### src/rtl/dealer_cmd_responder.sv
// Dealer-side command endpoint: executes link commands against a strided 52-card deck,
// streams dealt cards as suit/rank beats and acknowledges each command exactly once.
module dealer_cmd_responder #(
    parameter int HAND_SIZE = 5,
    parameter int STRIDE    = 7
) (
    input  logic       clk,
    input  logic       rst,
    input  logic [2:0] cr_cmd,
    input  logic       cr_cmdvld,
    output logic       cr_ack,
    input  logic [5:0] seed,
    output logic       card_vld,
    output logic [1:0] card_suit,
    output logic [3:0] card_rank,
    output logic [5:0] cards_left,
    output logic       hand_active,
    output logic       cmd_err,
    output logic [2:0] state_dbg
);

    localparam logic [2:0] CMD_NOP       = 3'b000;
    localparam logic [2:0] CMD_NEW_HAND  = 3'b001;
    localparam logic [2:0] CMD_DEAL_ONE  = 3'b010;
    localparam logic [2:0] CMD_DEAL_HAND = 3'b011;
    localparam logic [2:0] CMD_FOLD      = 3'b100;
    localparam logic [5:0] HAND_CNT      = 6'(HAND_SIZE);
    localparam logic [6:0] STRIDE_W      = 7'(STRIDE);

    typedef enum logic [2:0] {
        S_IDLE = 3'd0,
        S_EXEC = 3'd1,
        S_DEAL = 3'd2,
        S_ACK  = 3'd3,
        S_DROP = 3'd4
    } state_t;

    state_t     state;
    logic [2:0] cmd_q;
    logic [5:0] pos;
    logic [5:0] beats_left;

    logic [1:0] cur_suit;
    logic [5:0] cur_off;
    logic [3:0] cur_rank;
    logic [6:0] pos_sum;
    logic [6:0] pos_wrap;
    logic [5:0] pos_next;
    logic [5:0] seed_mod;
    logic [5:0] deal_cnt;

    // Card index -> suit/rank without a divider: the deck is four 13-card runs.
    always_comb begin
        cur_suit = 2'd0;
        cur_off  = pos;
        if (pos >= 6'd39) begin
            cur_suit = 2'd3;
            cur_off  = pos - 6'd39;
        end else if (pos >= 6'd26) begin
            cur_suit = 2'd2;
            cur_off  = pos - 6'd26;
        end else if (pos >= 6'd13) begin
            cur_suit = 2'd1;
            cur_off  = pos - 6'd13;
        end
    end

    assign cur_rank  = cur_off[3:0] + 4'd2;
    assign pos_sum   = {1'b0, pos} + STRIDE_W;
    assign pos_wrap  = pos_sum - 7'd52;
    assign pos_next  = (pos_sum >= 7'd52) ? pos_wrap[5:0] : pos_sum[5:0];
    assign seed_mod  = (seed >= 6'd52) ? (seed - 6'd52) : seed;
    assign deal_cnt  = (cmd_q == CMD_DEAL_ONE) ? 6'd1 : HAND_CNT;
    assign state_dbg = state;

    always_ff @(posedge clk or posedge rst) begin
        if (rst) begin
            state       <= S_IDLE;
            cmd_q       <= CMD_NOP;
            pos         <= 6'd0;
            beats_left  <= 6'd0;
            cr_ack      <= 1'b0;
            card_vld    <= 1'b0;
            card_suit   <= 2'd0;
            card_rank   <= 4'd0;
            cards_left  <= 6'd52;
            hand_active <= 1'b0;
            cmd_err     <= 1'b0;
        end else begin
            cr_ack   <= 1'b0;
            card_vld <= 1'b0;
            case (state)
                S_IDLE: begin
                    if (cr_cmdvld) begin
                        cmd_q <= cr_cmd;
                        state <= S_EXEC;
                    end
                end
                S_EXEC: begin
                    state  <= S_ACK;
                    cr_ack <= 1'b1;
                    case (cmd_q)
                        CMD_NOP: cmd_err <= 1'b0;
                        CMD_NEW_HAND: begin
                            pos         <= seed_mod;
                            cards_left  <= 6'd52;
                            hand_active <= 1'b1;
                            cmd_err     <= 1'b0;
                        end
                        CMD_FOLD: begin
                            hand_active <= 1'b0;
                            cmd_err     <= 1'b0;
                        end
                        CMD_DEAL_ONE, CMD_DEAL_HAND: begin
                            if (!hand_active || (cards_left < deal_cnt)) begin
                                cmd_err <= 1'b1;
                            end else begin
                                // First beat leaves with the EXEC edge so beats start one cycle later.
                                cr_ack     <= 1'b0;
                                state      <= S_DEAL;
                                card_vld   <= 1'b1;
                                card_suit  <= cur_suit;
                                card_rank  <= cur_rank;
                                pos        <= pos_next;
                                cards_left <= cards_left - 6'd1;
                                beats_left <= deal_cnt - 6'd1;
                            end
                        end
                        default: cmd_err <= 1'b1;
                    endcase
                end
                S_DEAL: begin
                    if (beats_left != 6'd0) begin
                        card_vld   <= 1'b1;
                        card_suit  <= cur_suit;
                        card_rank  <= cur_rank;
                        pos        <= pos_next;
                        cards_left <= cards_left - 6'd1;
                        beats_left <= beats_left - 6'd1;
                    end else begin
                        cr_ack  <= 1'b1;
                        cmd_err <= 1'b0;
                        state   <= S_ACK;
                    end
                end
                S_ACK: state <= S_DROP;
                // Hold here until the sender releases valid so a held request is not re-run.
                S_DROP: begin
                    if (!cr_cmdvld) state <= S_IDLE;
                end
                default: state <= S_IDLE;
            endcase
        end
    end

endmodule

### config.mk
export PLATFORM = asap7
export DESIGN_NAME = dealer_cmd_responder
export DESIGN_NICKNAME = d
export VERILOG_FILES = /design/src/rtl/dealer_cmd_responder.sv
export SDC_FILE = /design/constraint.sdc
export NUM_CORES = 1
export LEC_CHECK = 0
export BUFFER_PORTS_ARGS = -buffer_cell BUFx2_ASAP7_75t_R
export CORE_MARGIN = 1
export CORE_UTILIZATION = 50
export CORNER = TC
export DETAILED_ROUTE_END_ITERATION = 7
export GPL_ROUTABILITY_DRIVEN = 0
export HOLD_SLACK_MARGIN = 15.0
export PLACE_DENSITY = 0.71
export SYNTH_ARGS = -nofsm -noshare
export SYNTH_HDL_FRONTEND = slang
export SYNTH_SLANG_ARGS = --single-unit
### constraint.sdc
# times in ps, capacitances in fF
create_clock -name clk -period 385 [get_ports clk]
set_clock_uncertainty 5 [all_clocks]
set_input_delay 57.75 -clock clk [delete_from_list [all_inputs] [get_ports clk]]
set_output_delay 57.75 -clock clk [all_outputs]
set_load 10 [all_outputs]
==> results of run 1 <==
metal layers:
layer,part of all wire,vias to the layer above,wire [um]
M1,-,1109,-
M2,0.37,1639,286
M3,0.51,178,389
M4,0.094,16,72
M5,0.018,0,14
M6,0,0,0
M7,0,-,0
what timing repair did:
item | CTS | global route
gates resized for setup | 0 | 0
hold endpoints to repair | 0 | 3
hold buffers | 0 | 3
worst max-delay path, cell delays in order (launching register included):
cell         delay, ps
DFFASRHQNx1         93
NAND3x2             37
AO211x2             39
AOI211x1            58
OR3x1               59
AO221x2             41
power groups by stage:
stage               sequential [mW]  clock (mW)  combinational (mW)
floorplan                     0.207           0               0.669
global placement              0.248           0               0.689
detailed placement            0.249           0               0.691
CTS                           0.245      0.0621               0.693
global route                  0.250      0.0649               0.722
finish                        0.246      0.0612               0.693
placed cells by master, fill, tap and decap left out, types with 6 or more instances in the layout:
master	synthesis	routed
NOR2x1	12	12
AOI21x1	13	13
OR3x1	8	8
AO22x1	6	6
OA21x2	15	15
AND4x1	9	9
NAND2x1	8	8
AND3x1	20	20
AND2x2	12	12
OR4x1	16	16
AO21x1	24	24
BUFx2	14	38
INVx1	34	34
OAI21x1	7	7
TIEHIx1	1	34
BUFx3	3	9
DFFASRHQNx1	34	34
cells by family after synthesis:
family / synth area share
buf+inv: 0.100
compound gates: 0.300
xor+xnor: 0.00847
flops: 0.341
other cells: 0.00116
simple gates: 0.250
cell type report:
cell class / instances / area [sq um] / share of cell area
multi-input combinational: 191 / 21.1 / 0.491
tie: 34 / 1.49 / 0.0346
clock inverter: 2 / 0.146 / 0.00339
sequential: 34 / 12.9 / 0.300
inverter: 39 / 1.81 / 0.0420
timing repair buffer: 42 / 3.19 / 0.0743
tap: 62 / 1.81 / 0.0420
clock buffer: 6 / 0.539 / 0.0125
state kept, by name, indices dropped and copies added, names as in the netlist:
signal,count
beats_left,6
card_rank,4
card_suit,2
card_vld,1
cards_left,6
cmd_err,1
cmd_q,3
cr_ack,1
hand_active,1
pos,6
state_dbg,3
stage by stage:
step                power [mW]  area [sq um]
floorplan                0.876          39.3
global placement         0.936          42.1
detailed placement       0.940          42.1
CTS                       1.00          42.8
global route              1.04          43.0
finish                    1.00          43.0
path summary, 6_finish.rpt:
path / startpoint / end / slack [ps]
max in group asynchronous: rst / cmd_q[2] / 244
worst max register to register: cards_left[2] / cards_left[1] / 50
worst min register to register: beats_left[5] / beats_left[5] / 56
worst max-delay path: cards_left[2] / cards_left[1] / 50
min in group asynchronous: rst / cards_left[3] / 33
worst min-delay path: seed[5] / pos[5] / 28
==> impl_metrics.yaml, run 1 <==
floorplanning:
  dieArea_sq_um: 114
  die_h_um: 10.7
  num_rows: 31
  boundaryPins: 31
  core_sq_um: 72.3
  die_w_um: 10.7
  initial_utilization: 0.523
synthesis:
  syn_inst: 287
  synth_area_leaders: "DFFASRHQNx1 34%, AO21x1 5.5%, AND3x1 4.6%"
  netlist_area_sq_um: 37.9
  yosys_warnings: 1
  synth_area_per_cell_sq_um: 0.132
  yosysTopAreaCellShare: 0.341
  ys_async_sr_fraction: 1.00
  ys_ff_latch: 34
  ys.flop_type: "DFFASRHQNx1"
  synth_cell_types: 43
  netlist_top_cells_count: "34 x DFFASRHQNx1, 34 x INVx1, 24 x AO21x1"
  yosysSeqAreaShare: 0.341
  synth_top_area_cell: "DFFASRHQNx1"
placed_design:
  dp_slack_ps: 54.5
  numPortBuffers: 30
  hpwl_um: 565
  dp.cells: 399
global_route:
  grt_max_degree: 20
  grt_util_m4: 0.0263
  grtUsagem3: 0.174
  grt_pass1_vias: 2714
  grt.busiest_layer: "M2"
  grt_use_total: 0.0848
  gr-total-overflow: 0
  use_m2: 0.194
  grt_first_pass_wirelength_mm: 1.25
pwr:
  p_sw_mw: 0.514
  leakage_nw: 27.9
  p_per_area_nw_per_um2: 23300
  switching_share: 0.513
  p_clk_frac: 0.061
  seq_power_share: 0.246
  ir_drop_mv: 6.42
  p_int_mw: 0.487
  combPwrFrac: 0.693
clocking:
  root_buffer: "BUFx2"
  h-tree-depth: 2
  cts.sinks: 34
  numCtsBuffers: 5
  clock_latency_ps: 53
  clk_pin_slew_worst_paths_ps: 34
  cts_buffer_depth: 2
  cts_setup_buffers: 0
  cts_tree: "done"
critical_path:
  cp_max_fo: 10
  setup.worst_path.end_class: "flip-flop"
  startpoint_type: "flip-flop"
  cp_data_arrival_time_ps: 381
  cp.required_ps: 431
  ff2ff_path_depth: 5
  critPathKind: "reg2reg"
detailed_routing:
  drt_pass1_iterations: 4
  vias: 2942
  wire_per_inst_um: 1.86
  vias_per_cell: 7.18
  drc: 0
  postRouteAntennaNets: 0
  drt_wl_total_um: 763
  drt_iter0_drc: 69
timing:
  period_needed_ps: 335
  drv_slew: 0
  clock.fmax_mhz: 2980
  setup_violations: 0
  whs_ps: 28.2
  rsz0062_at_grt: "false"
  fin_tns_setup_ps: 0
  tightestPinTransition_ps: 159
  slew_headroom: 0.503
  setup_ws_ps: 49.8
  finalHoldViolCount: 0
  period_share: 0.871
hold_path:
  hp-class: "in2reg"
  hold_depth: 3
run:
  drv_cap: 0
finish:
  finish.utilization: 0.595
  insertedDiodeCount: 0
  area_growth_pct: 13.6
  fill_cells: 430
  layout-drive-gt1-share: 0.302
  layout.cells.non_filler: 410
  fin_nets: 359
status:
  status: "finished clean"
No activity file was read; power rests on OpenSTA's default activity.
==> run 2: changes to the inputs <==
--- a/config.mk
+++ b/config.mk
@@ -12,7 +12,7 @@
 export DETAILED_ROUTE_END_ITERATION = 7
 export GPL_ROUTABILITY_DRIVEN = 0
 export HOLD_SLACK_MARGIN = 15.0
-export PLACE_DENSITY = 0.71
+export PLACE_DENSITY = 0.74
 export SYNTH_ARGS = -nofsm -noshare
 export SYNTH_HDL_FRONTEND = slang
 export SYNTH_SLANG_ARGS = --single-unit
==> constraint.sdc (replaced) <==
# times in ps, capacitances in fF
create_clock -name clk -period 290 [get_ports clk]
set_clock_uncertainty 5 [all_clocks]
set_input_delay 43.5 -clock clk [delete_from_list [all_inputs] [get_ports clk]]
set_output_delay 43.5 -clock clk [all_outputs]
set_load 10 [all_outputs]
==> run 2 against run 1 <==
Sequential cell count is the same; fmax grew 17%; power grew 45%.
==> impl_metrics.yaml, run 2 (synthesis results as in run 1) <==
status:
  status: "finished clean"
finish:
  final_cell_area_sq_um: 46.6
  reg_top3: "beats_left: 6 flops, cards_left: 6 flops, pos: 6 flops"
  insertedDiodeCount: 0
  fin_nets: 396
  area_growth_pct: 23.2
  final_common_cell: "BUFx2"
  layout.cells.non_filler: 447
  finish.utilization: 0.645
  final_cell_mix: "43 x BUFx2, 37 x BUFx3, 34 x DFFASRHQNx1, 34 x TIEHIx1, 33 x INVx1"
  layout-drive-gt1-share: 0.379
placed_design:
  dp.cells: 426
  numPortBuffers: 30
  dpl_cell_area_sq_um: 44.9
  hpwl_um: 608
  dp_slack_ps: 1.71
timing:
  tightestPinTransition_ps: 118
  clock.fmax_mhz: 3490
  setup_ws_ps: 3.33
  slew_headroom: 0.632
  period_share: 0.989
  drv_slew: 0
  rsz0062_at_grt: "true"
  setup_violations: 0
  finalHoldViolCount: 0
  period_needed_ps: 287
critical_path:
  crit_chain: "NAND3x2, AO211x2, AOI211x1, BUFx3, OR4x1, AOI22x1"
  critPathKind: "reg2reg"
  cp.required_ps: 322
  worst_path_max_delay_cell: "DFFASRHQNx1"
  startpoint_type: "flip-flop"
  max_stage_delay_ps: 85
  cp_data_arrival_time_ps: 319
  cp_max_fo: 8
  setup.worst_path.end_class: "flip-flop"
global_route:
  gr-total-overflow: 0
  grt_pass1_vias: 2900
  grt_use_total: 0.0874
  grt_max_degree: 16
  grt_first_pass_wirelength_mm: 1.29
detailed_routing:
  vias_per_cell: 6.91
  wire_per_inst_um: 1.75
  drt_wl_total_um: 784
  postRouteAntennaNets: 0
  drt_iter0_drc: 138
  vias: 3087
  drc: 0
  drt_pass1_iterations: 3
hold_path:
  hp-class: "in2async"
clocking:
  cts_buffer_depth: 2
  cts_tree: "done"
  clock_latency_ps: 55
  root_buffer: "BUFx2"
  clk_pin_slew_worst_paths_ps: 40
  h-tree-depth: 2
  cts.sinks: 34
  numCtsBuffers: 5
floorplanning:
  initial_utilization: 0.523
  num_rows: 31
  die_h_um: 10.7
  core_sq_um: 72.3
  dieArea_sq_um: 114
  die_w_um: 10.7
  boundaryPins: 31
pwr:
  p_per_area_nw_per_um2: 31100
  fin_total_pwr_mw: 1.45
  leakage_nw: 33.1
  ir_drop_mv: 7.16
run:
  drv_cap: 0
run 2: metrics by stage:
stage               setup TNS [ps]  hold slack [ps]
finish                           0             17.7
global route                 -17.8             15.2
CTS                              0             15.6
detailed placement               0             55.9
global placement                 0             55.6
floorplan                     -198             49.2
run 2: critical path, delay by kind of cell, from the launching register on:
| kind | cells | cell delay, ps |
|---|---|---|
| AO/OA/AOI/OAI | 3 | 78 |
| flip-flops | 1 | 85 |
| AND/OR/NAND/NOR | 2 | 67 |
| buffers and inverters | 1 | 33 |
run 2: final cells by class:
type	count	area (sq um)
Tap cell	62	1.81
Tie cell	34	1.49
Clock buffer	5	0.365
Sequential cell	34	12.9
Multi-Input combinational cell	191	21.4
Fill cell	395	25.7
Clock inverter	3	0.248
Inverter	39	1.87
Timing Repair Buffer	79	6.59
run 2: report_power, final:
| part | switching [mW] | internal [mW] |
|---|---|---|
| combinational | 0.586 | 0.487 |
| clock | 0.0532 | 0.0224 |
| sequential | 0.0731 | 0.228 |
| total | 0.713 | 0.737 |
run 2: worst paths after layout:
kind,slack [ps],cells past startpoint,endpoint,startpoint
setup / recovery,3,6,cards_left[4],cards_left[1]
hold / removal,18,3,card_vld,rst
setup reg to reg,3,6,cards_left[4],cards_left[1]
hold reg to reg,54,1,beats_left[5],beats_left[5]
max in group asynchronous,172,4,state_dbg[2],rst
min in group clk,19,3,cmd_q[1],cr_cmd[1]
run 2: what timing repair did:
| action | CTS | global route |
|---|---|---|
| endpoints found under the setup margin | 0 | 9 |
| endpoints found under the hold margin | 11 | 3 |
| resized for setup | 0 | 2 |
| setup buffers | 0 | 5 |
| hold buffers | 5 | 3 |
run 2: metal layers:
metal	track usage	wire length [um]
M4	0.0234	72
M7	0	0
M6	0	0
M2	0.183	268
M3	0.191	417
M5	0.0248	25
==> run 3: changes to the inputs <==
--- a/config.mk
+++ b/config.mk
@@ -6,6 +6,7 @@
 export NUM_CORES = 1
 export LEC_CHECK = 0
 export BUFFER_PORTS_ARGS = -buffer_cell BUFx2_ASAP7_75t_R
+export CORE_ASPECT_RATIO = 0.6
 export CORE_MARGIN = 1
 export CORE_UTILIZATION = 50
 export CORNER = TC
==> run 3 against run 2 <==
The run now ends with setup timing unresolved; combinational power is essentially flat; global-route usage down 0.091 points; clock power up 39%; critical endpoint is now cards_left[1]; largest power group unchanged.
==> impl_metrics.yaml, run 3 (synthesis results as in run 1) <==
finish:
  final_common_cell: "BUFx3"
  final_cell_mix: "35 x BUFx3, 34 x DFFASRHQNx1, 34 x TIEHIx1, 34 x BUFx2, 33 x INVx1"
  reg_top3: "beats_left: 6 flops, cards_left: 6 flops, pos: 6 flops"
  fin_nets: 390
  insertedDiodeCount: 0
  area_growth_pct: 21.8
  layout-drive-gt1-share: 0.367
  fill_cells: 400
timing:
  setup_ws_ps: -3.10
  period_needed_ps: 293
  clock.fmax_mhz: 3410
  drv_slew: 0
  period_share: 1.01
  finalHoldViolCount: 0
  slew_headroom: 0.442
  rsz0062_at_grt: "true"
  setup_violations: 1
  whs_ps: 19.1
  tightestPinTransition_ps: 178
critical_path:
  cp_data_arrival_time_ps: 339
  ff2ff_setup_slack_ps: -3
  cp_max_fo: 10
  cp.required_ps: 336
  cpLargestDelayFamily: "compound AO/OA/AOI/OAI gates"
  r2r_start: "cards_left[2]"
  startpoint_type: "flip-flop"
  setup.worst_path.end_class: "flip-flop"
  crit_chain: "NAND3x2, AO211x2, AOI211x1, BUFx6f, OR3x1, AO221x2"
  cp.depth: 6
  r2r-end: "cards_left[1]"
  worst_path_max_delay_cell: "DFFASRHQNx1"
  max_stage_delay_ps: 79
  ff2ff_path_depth: 6
  worst-path-buf-inv: 1
  critPathKind: "reg2reg"
global_route:
  grt_use_total: 0.0865
  grt_max_degree: 19
  grt_first_pass_wirelength_mm: 1.28
  grt_pass1_vias: 2673
  gr-total-overflow: 0
detailed_routing:
  m2_length_um: 333
  vias_per_cell: 7.33
  m4_length_um: 117
  drt_pass1_iterations: 4
  wire_per_inst_um: 1.92
  drc: 0
  vias: 3128
  drt_wl_total_um: 818
  postRouteAntennaNets: 0
  wl_m3_um: 350
  drt_iter0_drc: 47
  top_layer_used: "M5"
hold_path:
  holdPathEnd: "pos[5]"
  hold_depth: 3
  hp-start: "seed[5]"
  hp-class: "in2reg"
status:
  violations: "setup timing"
  status: "finished with violations"
pwr:
  p_per_area_nw_per_um2: 32400
  p_int_mw: 0.776
  combPwrFrac: 0.734
  leakage_nw: 33.1
  p_clk_frac: 0.070
  seq_power_share: 0.196
  p_sw_mw: 0.717
  switching_share: 0.480
  ir_drop_mv: 15.0
clocking:
  h-tree-depth: 2
  root_buffer: "BUFx4"
  clk_pin_slew_worst_paths_ps: 21
  numCtsBuffers: 5
  cts_tree: "done"
  clock_latency_ps: 55
  cts_buffer_depth: 2
  cts.sinks: 34
floorplanning:
  dieArea_sq_um: 116
  die_h_um: 8.74
  die_w_um: 13.2
  num_rows: 24
  initial_utilization: 0.523
  boundaryPins: 31
  core_sq_um: 72.4
placed_design:
  hpwl_um: 646
  dp_slack_ps: -0.139
  numPortBuffers: 30
run:
  drv_cap: 0
==> run 3: cell types whose count changed in the layout (fill, tap and decap cells not counted) <==
cell and change:
NAND2x2 -1, BUFx10 +1, BUFx3 -2, BUFx2 -9, INVx3 -1, BUFx8 +1
INVx4 -2, NAND2x1 +1, BUFx6f +1, BUFx4 +5
==> run 3: area by class of cell <==
cell class | count | area, sq um | share of cell area
Tap cell | 48 | 1.40 | 0.0304
Tie cell | 34 | 1.49 | 0.0322
Timing Repair Buffer | 73 | 6.20 | 0.134
Clock buffer | 8 | 0.962 | 0.0209
Multi-Input combinational cell | 191 | 21.3 | 0.462
Sequential cell | 34 | 12.9 | 0.279
Inverter | 39 | 1.87 | 0.0405
==> run 3: timing repair <==
action | CTS | global route
resized for setup | 0 | 1
setup buffers | 0 | 1
gates cloned | 0 | 0
hold buffers | 3 | 0
endpoints found under the hold margin | 3 | 0
setup endpoints to repair | 1 | 6
==> run 3: metrics by stage <==
step	power (mW)	utilization	cells	TNS [ps]	instance area [sq um]
after detailed placement	1.38	0.619	415	-0.139	44.8
after global placement	1.37	0.619	415	0	44.8
after floorplan	1.19	-	320	-198	39.8
after CTS	1.48	0.635	426	-1.18	46.0
after global routing	1.54	0.637	427	-18.3	46.1
final	1.49	0.637	427	-3.10	46.1
==> run 3: worst min-delay path: stages <==
cell     delay, ps
BUFx2           22
NAND3x1         17
AOI22x1         10
==> run 3: worst max-delay path by stage <==
| stage | from | to |
|---|---|---|
| after global routing | cards_left[2] | cards_left[1] |
| after floorplan | state_dbg[0] | pos[5] |
| after CTS | cards_left[2] | cards_left[1] |
| final | cards_left[2] | cards_left[1] |
| after detailed placement | cards_left[2] | cards_left[1] |
| after global placement | cards_left[2] | cards_left[1] |
==> run 3: power groups by stage <==
| stage | Clock (mW) | Sequential (mW) | Combinational (mW) |
|---|---|---|---|
| 6_report | 0.105 | 0.293 | 1.10 |
| 3_3_place_gp | 0 | 0.294 | 1.07 |
| 3_5_place_dp | 0 | 0.295 | 1.08 |
| 4_1_cts | 0.105 | 0.292 | 1.09 |
| 2_1_floorplan | 0 | 0.276 | 0.917 |
| 5_1_grt | 0.110 | 0.296 | 1.13 |
==> run 3: routing by layer <==
layer  GRT usage  up-vias
M1             -     1171
M2         0.230     1653
M3         0.150      278
M4        0.0276       26
M5        0.0168        0
M6             0        0
M7             0        -
